**src/rtl/ssd1306_spi_tx.sv**
```systemverilog
// SPI mode-0 byte serializer for the SSD1306 OLED panel.
// Takes one byte plus a D/C flag per handshake and shifts it out MSB-first.
// Each byte is framed by chip-select, with one SCLK half-period of setup
// before the first edge and one of hold after the last edge.
// The SCLK half-period is CLK_DIV clk_in cycles (legal range 1..255).
//
// state    | meaning
// ---------+----------------------------------------------------------
// ST_IDLE  | CS high, ready for a new byte
// ST_SETUP | CS low, MOSI holds bit 7, SCLK low before the first rise
// ST_HIGH  | SCLK high; the panel has sampled MOSI on the rising edge
// ST_LOW   | SCLK low; MOSI carries the next bit
// ST_HOLD  | SCLK low after the last bit, before CS is released

module ssd1306_spi_tx #(
  parameter int CLK_DIV = 4
) (
  input  logic       clk_in,
  input  logic       reset,
  input  logic       command_start,
  input  logic [7:0] command_in,
  input  logic       dc_in,
  output logic       command_ready,
  output logic       byte_done,
  output logic       oled_csn,
  output logic       oled_dc,
  output logic       oled_sclk,
  output logic       oled_mosi
);

  localparam logic [2:0] ST_IDLE  = 3'd0;
  localparam logic [2:0] ST_SETUP = 3'd1;
  localparam logic [2:0] ST_HIGH  = 3'd2;
  localparam logic [2:0] ST_LOW   = 3'd3;
  localparam logic [2:0] ST_HOLD  = 3'd4;

  // The divider counts down from CLK_DIV-1 to zero, so each phase lasts
  // exactly CLK_DIV cycles including the cycle on which it is entered.
  localparam logic [7:0] DIV_LOAD = 8'(CLK_DIV - 1);

  logic [2:0] state;
  logic [7:0] shift_reg;
  logic [2:0] bit_cnt;
  logic [7:0] div_cnt;
  logic       div_tc;

  // Terminal count of the half-period timer.
  assign div_tc = (div_cnt == 8'd0);

  // MOSI is taken straight from the shift register MSB, which is itself a
  // flop. The register is cleared when a byte ends, so MOSI idles low.
  assign oled_mosi = shift_reg[7];

  // Sequencing of the handshake, the half-period timer, and the SPI pins.
  always_ff @(posedge clk_in) begin
    if (reset) begin
      state         <= ST_IDLE;
      shift_reg     <= 8'h00;
      bit_cnt       <= 3'd0;
      div_cnt       <= 8'h00;
      command_ready <= 1'b1;
      byte_done     <= 1'b0;
      oled_csn      <= 1'b1;
      oled_dc       <= 1'b0;
      oled_sclk     <= 1'b0;
    end else begin
      byte_done <= 1'b0;
      case (state)
        ST_IDLE: begin
          if (command_start) begin
            shift_reg     <= command_in;
            oled_dc       <= dc_in;
            oled_csn      <= 1'b0;
            command_ready <= 1'b0;
            bit_cnt       <= 3'd0;
            div_cnt       <= DIV_LOAD;
            state         <= ST_SETUP;
          end
        end

        // SETUP and LOW both end by raising SCLK; only their entry differs.
        ST_SETUP, ST_LOW: begin
          if (div_tc) begin
            oled_sclk <= 1'b1;
            div_cnt   <= DIV_LOAD;
            state     <= ST_HIGH;
          end else begin
            div_cnt <= div_cnt - 8'd1;
          end
        end

        ST_HIGH: begin
          if (div_tc) begin
            oled_sclk <= 1'b0;
            div_cnt   <= DIV_LOAD;
            if (bit_cnt == 3'd7) begin
              // Last bit keeps MOSI unchanged through the hold phase.
              state <= ST_HOLD;
            end else begin
              shift_reg <= {shift_reg[6:0], 1'b0};
              bit_cnt   <= bit_cnt + 3'd1;
              state     <= ST_LOW;
            end
          end else begin
            div_cnt <= div_cnt - 8'd1;
          end
        end

        ST_HOLD: begin
          if (div_tc) begin
            oled_csn      <= 1'b1;
            command_ready <= 1'b1;
            shift_reg     <= 8'h00;
            byte_done     <= 1'b1;
            state         <= ST_IDLE;
          end else begin
            div_cnt <= div_cnt - 8'd1;
          end
        end

        default: begin
          state         <= ST_IDLE;
          shift_reg     <= 8'h00;
          oled_csn      <= 1'b1;
          oled_sclk     <= 1'b0;
          command_ready <= 1'b1;
        end
      endcase
    end
  end

endmodule
```
**config.mk**
```make
export PLATFORM = ihp-sg13g2
export DESIGN_NAME = ssd1306_spi_tx
export DESIGN_NICKNAME = d
export VERILOG_FILES = /design/src/rtl/ssd1306_spi_tx.sv
export SDC_FILE = /design/constraint.sdc
export NUM_CORES = 1
export LEC_CHECK = 0
export ABC_CLOCK_PERIOD_IN_PS = 1750
export BUFFER_PORTS_ARGS = -buffer_cell sg13g2_buf_2
export CORE_MARGIN = 22
export CORE_UTILIZATION = 45
export DETAILED_ROUTE_END_ITERATION = 8
export PLACE_DENSITY_LB_ADDON = 0.1
export SLEW_MARGIN = 20
export SYNTH_ARGS = -nofsm -noshare
export SYNTH_HDL_FRONTEND = slang
export SYNTH_SLANG_ARGS = --single-unit
```
**constraint.sdc**
```tcl
create_clock -name clk_in -period 1.75 [get_ports clk_in]
set_input_delay 0.2625 -clock clk_in [delete_from_list [all_inputs] [get_ports clk_in]]
set_output_delay 0.2625 -clock clk_in [all_outputs]
set_load 0.02 [all_outputs]
```
==> results of run 1 <==
-- per-layer routing --
metal	up-vias	track usage [%]	share of wire, %
Metal5	-	0	0
Metal4	0	0	2.0
Metal3	32	8.31	48
Metal2	636	12.5	50
Metal1	795	-	-
-- cell usage after synthesis, types with 2 or more instances --
library cell	instances	share of area, %
a221oi_1	5	2.4
o21ai_1	15	4.6
nand2b_1	3	0.92
mux2_1	8	4.9
or4_1	3	1.5
nand4_1	3	1.1
nand2_1	16	3.9
buf_1	10	2.4
or2_1	3	0.92
or3_1	3	1.3
a21o_1	4	1.7
and3_1	4	1.7
inv_1	11	2.0
nor3_2	2	1.1
nor3_1	6	1.8
dfrbpq_1	26	43
nand3_1	19	5.8
nor2_1	6	1.5
nor4_2	2	1.5
a21oi_1	20	6.1
nor2b_1	13	4.0
nor4_1	5	1.8
-- placed cells by master, fill, tap and decap left out --
cell type	instances
a21o_1	4
a21oi_1	20
a221oi_1	5
a22oi_1	1
and2_1	1
and3_1	4
and4_1	1
buf_1	13
buf_2	17
buf_4	5
dfrbpq_1	26
inv_1	13
mux2_1	8
nand2_1	16
nand2_2	1
nand2b_1	3
nand3_1	19
nand3b_1	1
nand4_1	3
nor2_1	6
nor2b_1	13
nor3_1	6
nor3_2	2
nor4_1	5
nor4_2	2
o21ai_1	15
or2_1	3
or3_1	3
or4_1	3
tiehi	26
xor2_1	1
-- final cells by class --
cell class                      count  area [sq um]
Timing Repair Buffer               30           249
Fill cell                         383          3070
Clock inverter                      2          10.9
Clock buffer                        5          72.6
Tie cell                           26           189
Multi-Input combinational cell    146          1510
Inverter                           11          59.9
Sequential cell                    26          1270
-- through the flow --
| step | setup WS (ps) | power [W] | instances | hold slack (ps) |
|---|---|---|---|---|
| finish | 397 | 0.00189 | 246 | 238 |
| global route | 294 | 0.00199 | 246 | 236 |
| CTS | 397 | 0.00190 | 246 | 229 |
| detailed placement | 419 | 0.00166 | 239 | 295 |
| global placement | 442 | 0.00165 | 239 | 291 |
| floorplan | 744 | 0.00152 | 222 | 276 |
-- worst max-delay path, cell delays in order, from the launching register on --
cell      delay (ps)
dfrbpq_1         210
buf_1            180
nor2_1           220
nand3_1          130
nand3b_1          60
buf_1            220
mux2_1           210
-- path summary, 6_finish.rpt --
| kind | startpoint | end | cells past startpoint | slack [ps] |
|---|---|---|---|---|
| worst max register to register | state[0] | shift_reg[1] | 6 | 400 |
| worst max-delay path | state[0] | shift_reg[1] | 6 | 400 |
| worst min-delay path | dc_in | oled_dc | 3 | 240 |
| worst min register to register | oled_sclk | oled_sclk | 2 | 310 |
-- power breakdown --
group	internal (W)	switching, W
clock	0.000109	0.000130
combinational	0.000254	0.000371
sequential	0.000953	0.0000708
-- cell families after synthesis --
group	count (synthesis)	synth area share, %
XOR/XNOR	1	0.488
AO/OA/AOI/OAI	45	15.2
other	1	0.244
multiplexers	8	4.88
AND/OR/NAND/NOR	92	30.3
buffers and inverters	24	6.04
flip-flops	26	42.8
==> impl_metrics.env, run 1 <==
export IMPL_vias_per_cell=5.95
export IMPL_overflow=0
export IMPL_slew_viol_final=0
export IMPL_status="complete, no violations"
export IMPL_cts_made_buffers=5
export IMPL_io_buffers=17
export IMPL_layout_nets=258
export IMPL_cts_tree="built"
export IMPL_start_kind="flop"
export IMPL_core_area_sq_um=6440
export IMPL_boundaryPins=18
export IMPL_ctsHtreeMaxLevel=2
export IMPL_fin_tns_setup_ps=0
export IMPL_cts_resized=0
export IMPL_hold_buffers=0
export IMPL_clkSlewWorstSetupHoldPaths_ps=50
export IMPL_drv_fanout=0
export IMPL_synth_distinct_cells=32
export IMPL_finalSetupViolCount=0
export IMPL_cts_root_buffer="buf_4"
export IMPL_die_area_sq_um=15700
export IMPL_maxCapViolCount=0
export IMPL_ys_flop_type="dfrbpq_1"
export IMPL_yosysWarnings=1
export IMPL_grt_pass1_vias=1514
export IMPL_postCtsSetupRepairBufs=0
export IMPL_wl_per_cell_microns=22.2
export IMPL_die_w_microns=125
export IMPL_postSynthCellCount=197
export IMPL_powerDensity_nw_per_um2=561
export IMPL_avgSynthCellArea_sq_um=15.1
export IMPL_grt_util_all_layers_pct=5.08
export IMPL_gp_congestion=0.495
export IMPL_finClkSkew_ps=4.09
export IMPL_tapCellCount=0
export IMPL_cts_sinks=26
export IMPL_critPathRequiredTime_ps=1830
export IMPL_crit_type="reg2reg"
export IMPL_drc_errors=0
export IMPL_floorplan_initialDensity_pct=46.2
export IMPL_grt_pass1_wl_microns=9000
export IMPL_final_core_util_pct=52.3
export IMPL_cts_buffer_depth=2
export IMPL_finalHoldViolations=0
export IMPL_fin_crit_sh_pct=77.3
export IMPL_drt_initial_drc_count=60
export IMPL_placed_area_sq_um=3280
export IMPL_ir_drop_mv=16.1
export IMPL_num_vias=1463
export IMPL_wl_metal2_microns=2720
export IMPL_hpwl_microns=4320
export IMPL_yosysSeqAreaShare_pct=42.8
export IMPL_p_leak_nw=203
export IMPL_worstPathMaxFanout=8
export IMPL_routed_wl_microns=5470
export IMPL_arrival_ps=1440
export IMPL_drt_first_pass_iters=4
export IMPL_final_area_sq_um=3370
export IMPL_grt_max_degree=9
export IMPL_grt_setup_unrepaired="false"
export IMPL_syn_area_sq_um=2970
export IMPL_cp_end_kind="flop"
export IMPL_clock_latency_ps=200
export IMPL_slew_headroom_pct=87.8
export IMPL_num_antenna_cells=0
export IMPL_tightest_slew_ps=305
export IMPL_synth_seq_cells=26
export IMPL_metal4_length_microns=112
export IMPL_drive_gt1_share_pct=11.0
export IMPL_grt_antenna_before_repair=0
export IMPL_wl_metal3_microns=2640
export IMPL_die_h_microns=125
export IMPL_timing_final_crit_period_ps=1350
export IMPL_drtAntennaViolNets=0
export IMPL_num_rows=21
export IMPL_min_path_type="in2reg"
export IMPL_area_growth_pct=13.2
export IMPL_max_freq_ghz=0.739
(Power assumes the default switching activity.)
==> run 2: changes to the inputs <==
--- a/config.mk
+++ b/config.mk
@@ -5,7 +5,8 @@
 export SDC_FILE = /design/constraint.sdc
 export NUM_CORES = 1
 export LEC_CHECK = 0
-export ABC_CLOCK_PERIOD_IN_PS = 1750
+export ABC_AREA = 1
+export ABC_CLOCK_PERIOD_IN_PS = 1400
 export BUFFER_PORTS_ARGS = -buffer_cell sg13g2_buf_2
 export CORE_MARGIN = 22
 export CORE_UTILIZATION = 45
==> constraint.sdc (replaced) <==
create_clock -name clk_in -period 1.4 [get_ports clk_in]
set_input_delay 0.21 -clock clk_in [delete_from_list [all_inputs] [get_ports clk_in]]
set_output_delay 0.21 -clock clk_in [all_outputs]
set_load 0.02 [all_outputs]
==> run 2 against run 1 <==
Net effect:
- clock-buffer cell count is the same
- critical endpoint is now shift_reg[5]
- design area shrank 3.9%
- critical path type unchanged
- setup slack lost 290 ps
- routed wire length shrank 18%
- maximum frequency grew 4.8%
- clock power grew 25%
- critical path depth grew 4
- register-to-register slack lost 290 ps
- total power grew 94%
==> impl_metrics.env, run 2 <==
export IMPL_finalSetupViolCount=0
export IMPL_metal4_length_microns=104
export IMPL_tapCellCount=0
export IMPL_max_freq_ghz=0.775
export IMPL_die_h_microns=121
export IMPL_drc_errors=0
export IMPL_synth_top_area_share_pct=47.6
export IMPL_cts_sinks=26
export IMPL_final_common_cell="nand2_1"
export IMPL_final_core_util_pct=55.8
export IMPL_area_growth_pct=21.0
export IMPL_cts_made_buffers=5
export IMPL_status="complete, no violations"
export IMPL_p_int_w=0.00242
export IMPL_arrival_ps=1370
export IMPL_p_sw_w=0.00124
export IMPL_ys_flop_type="dfrbpq_1"
export IMPL_synth_distinct_cells=25
export IMPL_wl_metal2_microns=2330
export IMPL_io_buffers=17
export IMPL_finClkSkew_ps=5.89
export IMPL_topRoutingLayerUsed="Metal4"
export IMPL_post_place_ws_ps=-17.9
export IMPL_seq_area_sq_um=1280
export IMPL_hold_buffers=0
export IMPL_drv_fanout=0
export IMPL_finalHoldViolations=0
export IMPL_num_vias=1323
export IMPL_drt_first_pass_iters=4
export IMPL_powerDensity_nw_per_um2=1130
export IMPL_cts_root_buffer="buf_4"
export IMPL_critPathRequiredTime_ps=1480
export IMPL_tightest_slew_ps=183
export IMPL_swShare_pct=33.9
export IMPL_floorplan_initialDensity_pct=46.1
export IMPL_core_area_sq_um=5810
export IMPL_yosys_cell_count_top_type="nand2_1"
export IMPL_finalPower_w=0.00366
export IMPL_synth_common_cells="nand2_1, dfrbpq_1, inv_1, a21oi_1, nor2_1"
export IMPL_layout_nets=258
export IMPL_p_leak_nw=172
export IMPL_timing_final_crit_period_ps=1290
export IMPL_boundaryPins=18
export IMPL_yosysWarnings=1
export IMPL_multiInputGateArea_sq_um=1240
export IMPL_cts_tree="built"
export IMPL_power_frac_seq_pct=42.0
export IMPL_postSynthCellCount=183
export IMPL_startpoint="div_cnt[1]"
export IMPL_yosysTopAreaCell="dfrbpq_1"
export IMPL_wl_metal3_microns=2050
export IMPL_min_path_type="in2reg"
export IMPL_drtAntennaViolNets=0
export IMPL_cp_end_kind="flop"
export IMPL_num_rows=20
export IMPL_reg2reg_from="div_cnt[1]"
export IMPL_synthTopCellsByArea="dfrbpq_1, nand2_1, a21oi_1, nand2b_2, inv_1"
export IMPL_clock_latency_ps=200
export IMPL_vias_per_cell=5.38
export IMPL_avgSynthCellArea_sq_um=14.6
export IMPL_die_area_sq_um=14700
export IMPL_yosysSeqAreaShare_pct=47.6
export IMPL_fin_tns_setup_ps=0
export IMPL_pwr_share_comb_pct=49.8
export IMPL_place_inst=230
export IMPL_crit_type="reg2reg"
export IMPL_ir_drop_mv=19.9
export IMPL_grt_pass1_wl_microns=7440
export IMPL_min_from="reset"
export IMPL_routed_wl_microns=4490
export IMPL_slew_viol_final=0
export IMPL_drive_gt1_share_pct=18.7
export IMPL_finalNonFillerCells=246
export IMPL_wl_per_cell_microns=18.3
export IMPL_maxCapViolCount=0
export IMPL_grt_max_degree=9
export IMPL_start_kind="flop"
export IMPL_layout_setup_ws_ps=110
export IMPL_grt_util_all_layers_pct=4.52
export IMPL_clockPowerShare_pct=8.2
export IMPL_layout_common_cells="nand2_1, tiehi, dfrbpq_1, buf_2, inv_1"
export IMPL_ctsHtreeMaxLevel=2
export IMPL_hpwl_microns=3490
export IMPL_worstPathMaxFanout=8
export IMPL_overflow=0
export IMPL_gp_congestion=0.507
export IMPL_cts_buffer_depth=2
export IMPL_synth_seq_cells=26
export IMPL_clkSlewWorstSetupHoldPaths_ps=50
export IMPL_grt_setup_unrepaired="true"
export IMPL_slew_headroom_pct=92.7
export IMPL_fin_crit_sh_pct=92.2
export IMPL_grt_pass1_vias=1303
export IMPL_num_antenna_cells=0
export IMPL_syn_area_sq_um=2670
export IMPL_fill_cells=339
export IMPL_drt_initial_drc_count=32
export IMPL_die_w_microns=121
export IMPL_grt_antenna_before_repair=0
==> run 2: cell count changes in the layout (fill, tap and decap cells not counted), moves of 6 or more <==
| cell | change |
|---|---|
| inv_1 | +6 |
| a22oi_1 | +6 |
| nand4_1 | +6 |
| nor2_1 | +6 |
| o21ai_1 | -9 |
| nand2b_2 | +8 |
| nand3_1 | -9 |
| mux2_1 | -8 |
| nand2_1 | +12 |
==> run 2: stage by stage <==
stage / cell area [sq um] / hold slack [ps]
finish: 3240 / 182
global route: 3240 / 187
CTS: 3120 / 181
detailed placement: 3030 / 303
global placement: 3030 / 280
floorplan: 2860 / 279
==> run 2: power by group through the flow <==
stage | Sequential (W) | Combinational, W | Clock [W]
after floorplan | 0.00154 | 0.00128 | 0
after global placement | 0.00154 | 0.00158 | 0
after detailed placement | 0.00155 | 0.00159 | 0
after CTS | 0.00154 | 0.00162 | 0.000312
after global routing | 0.00156 | 0.00202 | 0.000335
final | 0.00154 | 0.00182 | 0.000299
==> run 2: final timing paths <==
check	endpoint	cells after the start	slack, ps
hold / removal	bit_cnt[0]	2	180
setup / recovery	shift_reg[5]	10	110
setup reg to reg	shift_reg[5]	10	110
hold reg to reg	oled_dc	2	310
==> run 2: final cells by class <==
class	count	share of cell area, %
Inverter	18	3.08
Clock buffer	5	2.24
Clock inverter	2	0.336
Timing Repair Buffer	39	10.9
Tie cell	26	5.83
Multi-Input combinational cell	130	38.2
Sequential cell	26	39.5
==> run 2: kinds of logic after synthesis <==
group	count (synthesis)	synth area share, %
AO/OA/AOI/OAI	32	11.7
other	1	0.271
AND/OR/NAND/NOR	95	32.3
buffers and inverters	26	6.51
flip-flops	26	47.6
XOR/XNOR	3	1.63
==> run 2: worst max-delay path: stages, from the launching register on <==
cell and delay, ps:
dfrbpq_2 190, nor2_2 70, nand3_1 120, nor3_2 100, nand3_1 100, buf_2 110
a21oi_2 100, nand3_1 130, buf_8 120, nand2b_2 30, nor2b_2 90
==> run 2: timing repair <==
item	4_1_cts	5_1_grt
pin swaps	1	6
setup buffers	1	8
gates resized for setup	1	14
setup endpoints to repair	17	22
==> run 2: metal layers <==
metal	vias to the layer above	global-route usage [%]
Metal4	0	0
Metal2	574	10.7
Metal1	727	-
Metal3	22	7.75
Metal5	-	0
==> run 3: changes to the inputs <==
--- a/config.mk
+++ b/config.mk
@@ -6,7 +6,7 @@
 export NUM_CORES = 1
 export LEC_CHECK = 0
 export ABC_AREA = 1
-export ABC_CLOCK_PERIOD_IN_PS = 1400
+export ABC_CLOCK_PERIOD_IN_PS = 1600
 export BUFFER_PORTS_ARGS = -buffer_cell sg13g2_buf_2
 export CORE_MARGIN = 22
 export CORE_UTILIZATION = 45
==> constraint.sdc (replaced) <==
create_clock -name clk_in -period 1.6 [get_ports clk_in]
set_input_delay 0.24 -clock clk_in [delete_from_list [all_inputs] [get_ports clk_in]]
set_output_delay 0.24 -clock clk_in [all_outputs]
set_load 0.02 [all_outputs]
==> run 3 against run 2 <==
Net effect:
- total power is 17% lower
- die area stayed put
- maximum frequency is 14% lower
- highest routed layer unchanged
==> impl_metrics.env, run 3 (same netlist as run 2, synthesis figures left out) <==
export IMPL_slew_headroom_pct=90.3
export IMPL_metal4_length_microns=110
export IMPL_routed_wl_microns=4580
export IMPL_cts_root_buffer="buf_4"
export IMPL_min_from="reset"
export IMPL_clock_latency_ps=200
export IMPL_num_rows=20
export IMPL_crit_type="reg2reg"
export IMPL_die_area_sq_um=14700
export IMPL_power_frac_seq_pct=44.1
export IMPL_r2r_cells=10
export IMPL_drtAntennaViolNets=0
export IMPL_drv_fanout=0
export IMPL_final_area_sq_um=3130
export IMPL_num_vias=1302
export IMPL_grt_max_degree=9
export IMPL_max_freq_ghz=0.669
export IMPL_drt_initial_drc_count=70
export IMPL_num_antenna_cells=0
export IMPL_start_kind="flop"
export IMPL_timing_final_crit_period_ps=1490
export IMPL_vias_per_cell=5.45
export IMPL_die_w_microns=121
export IMPL_wl_metal2_microns=2370
export IMPL_layout_common_cells="nand2_1, dfrbpq_1, tiehi, inv_1, buf_2"
export IMPL_final_common_cell="nand2_1"
export IMPL_reg2reg_from="div_cnt[0]"
export IMPL_clkSlewWorstSetupHoldPaths_ps=50
export IMPL_topRoutingLayerUsed="Metal4"
export IMPL_tightest_slew_ps=242
export IMPL_cts_sinks=26
export IMPL_grt_pass1_wl_microns=7400
export IMPL_placed_area_sq_um=3020
export IMPL_wl_per_cell_microns=19.2
export IMPL_io_buffers=17
export IMPL_area_growth_pct=17.0
export IMPL_finalNonFillerCells=239
export IMPL_core_area_sq_um=5810
export IMPL_drt_first_pass_iters=4
export IMPL_swShare_pct=34.7
export IMPL_powerDensity_nw_per_um2=973
export IMPL_boundaryPins=18
export IMPL_tapCellCount=0
export IMPL_holdPathStages=2
export IMPL_layout_setup_ws_ps=106
export IMPL_cts_buffer_depth=2
export IMPL_min_path_type="in2reg"
export IMPL_hold_buffers=0
export IMPL_finalSetupViolCount=0
export IMPL_floorplan_initialDensity_pct=46.1
export IMPL_wl_metal3_microns=2100
export IMPL_ir_drop_mv=14.8
export IMPL_drc_errors=0
export IMPL_place_inst=229
export IMPL_r2r_slack_ps=110
export IMPL_cp_end_kind="flop"
export IMPL_p_sw_w=0.00105
export IMPL_hpwl_microns=3580
export IMPL_drive_gt1_share_pct=15.1
export IMPL_finalHoldViolations=0
export IMPL_p_leak_nw=179
export IMPL_die_h_microns=121
export IMPL_status="complete, no violations"
export IMPL_post_place_ws_ps=34.4
export IMPL_slew_viol_final=0
export IMPL_cts_made_buffers=5
export IMPL_cts_tree="built"
export IMPL_ctsHtreeMaxLevel=2
export IMPL_grt_util_all_layers_pct=4.65
export IMPL_critPathRequiredTime_ps=1690
export IMPL_maxCapViolCount=0
export IMPL_worstPathMaxFanout=8
export IMPL_finClkSkew_ps=6.66
export IMPL_overflow=0
export IMPL_arrival_ps=1590
export IMPL_grt_antenna_before_repair=0
export IMPL_r2r_end="shift_reg[5]"
export IMPL_p_int_w=0.00199
export IMPL_pwr_share_comb_pct=47.1
export IMPL_hold_slack_ps=208
export IMPL_gp_congestion=0.511
export IMPL_fin_crit_sh_pct=93.4
export IMPL_grt_pass1_vias=1285
export IMPL_layout_nets=251
export IMPL_clockPowerShare_pct=8.7
export IMPL_hold_end="oled_sclk"
[run 3: changes by cell type in the layout (fill, tap and decap cells not counted), sizes merged]
cell | previous run | this run
buf | 44 | 37
[run 3: worst max-delay path, cell delays in order, from the launching register on]
cell and delay, ps:
dfrbpq_1 210, nor2_2 100, nand3_1 120, nor3_2 140
nand3_1 190, buf_1 140, a21oi_2 90, buf_1 170
nand4_1 130, nand2_1 60, nor2b_1 40
[run 3: repair_timing]
action	CTS	global route
endpoints found under the setup margin	0	16
setup buffers	0	3
resized for setup	0	1
[run 3: worst max path at each step]
stage                          start            to  slack [ps]  cells after the start
final                     div_cnt[0]  shift_reg[5]         110                     10
after global routing      div_cnt[0]    div_cnt[5]          -8                     11
after CTS                 div_cnt[0]  shift_reg[5]          20                      9
after detailed placement  div_cnt[0]  shift_reg[5]          30                      9
after global placement    div_cnt[0]  shift_reg[2]         130                      9
after floorplan           div_cnt[0]  shift_reg[7]         300                     10
[run 3: power by group through the flow]
stage          Combinational [W]  Clock [W]  Sequential [W]
6_report                 0.00143   0.000266         0.00134
5_1_grt                  0.00160   0.000299         0.00137
4_1_cts                  0.00140   0.000277         0.00135
3_5_place_dp             0.00140          0         0.00136
3_3_place_gp             0.00139          0         0.00135
2_1_floorplan            0.00112          0         0.00135
[run 3: layout make-up]
type                       count  area (sq um)
inverter                      18          98.0
tie                           26           189
sequential                    26          1270
timing repair buffer          32           267
clock inverter                 2          10.9
multi-input combinational    130          1220
fill                         336          2680
clock buffer                   5          72.6
[run 3: per-stage QoR]
stage / utilization (%) / power (W) / TNS, ps
finish: 53.9 / 0.00304 / 0
floorplan: - / 0.00247 / 0
detailed placement: 52.1 / 0.00276 / 0
global placement: 52.1 / 0.00274 / 0
CTS: 53.5 / 0.00303 / 0
global route: 53.9 / 0.00327 / -21.6
[run 3: layer usage]
layer   up-vias  global-route usage (%)
Metal3       16                    7.15
Metal2      571                    12.1
Metal5        -                       0
Metal4        0                       0
Metal1      715                       -
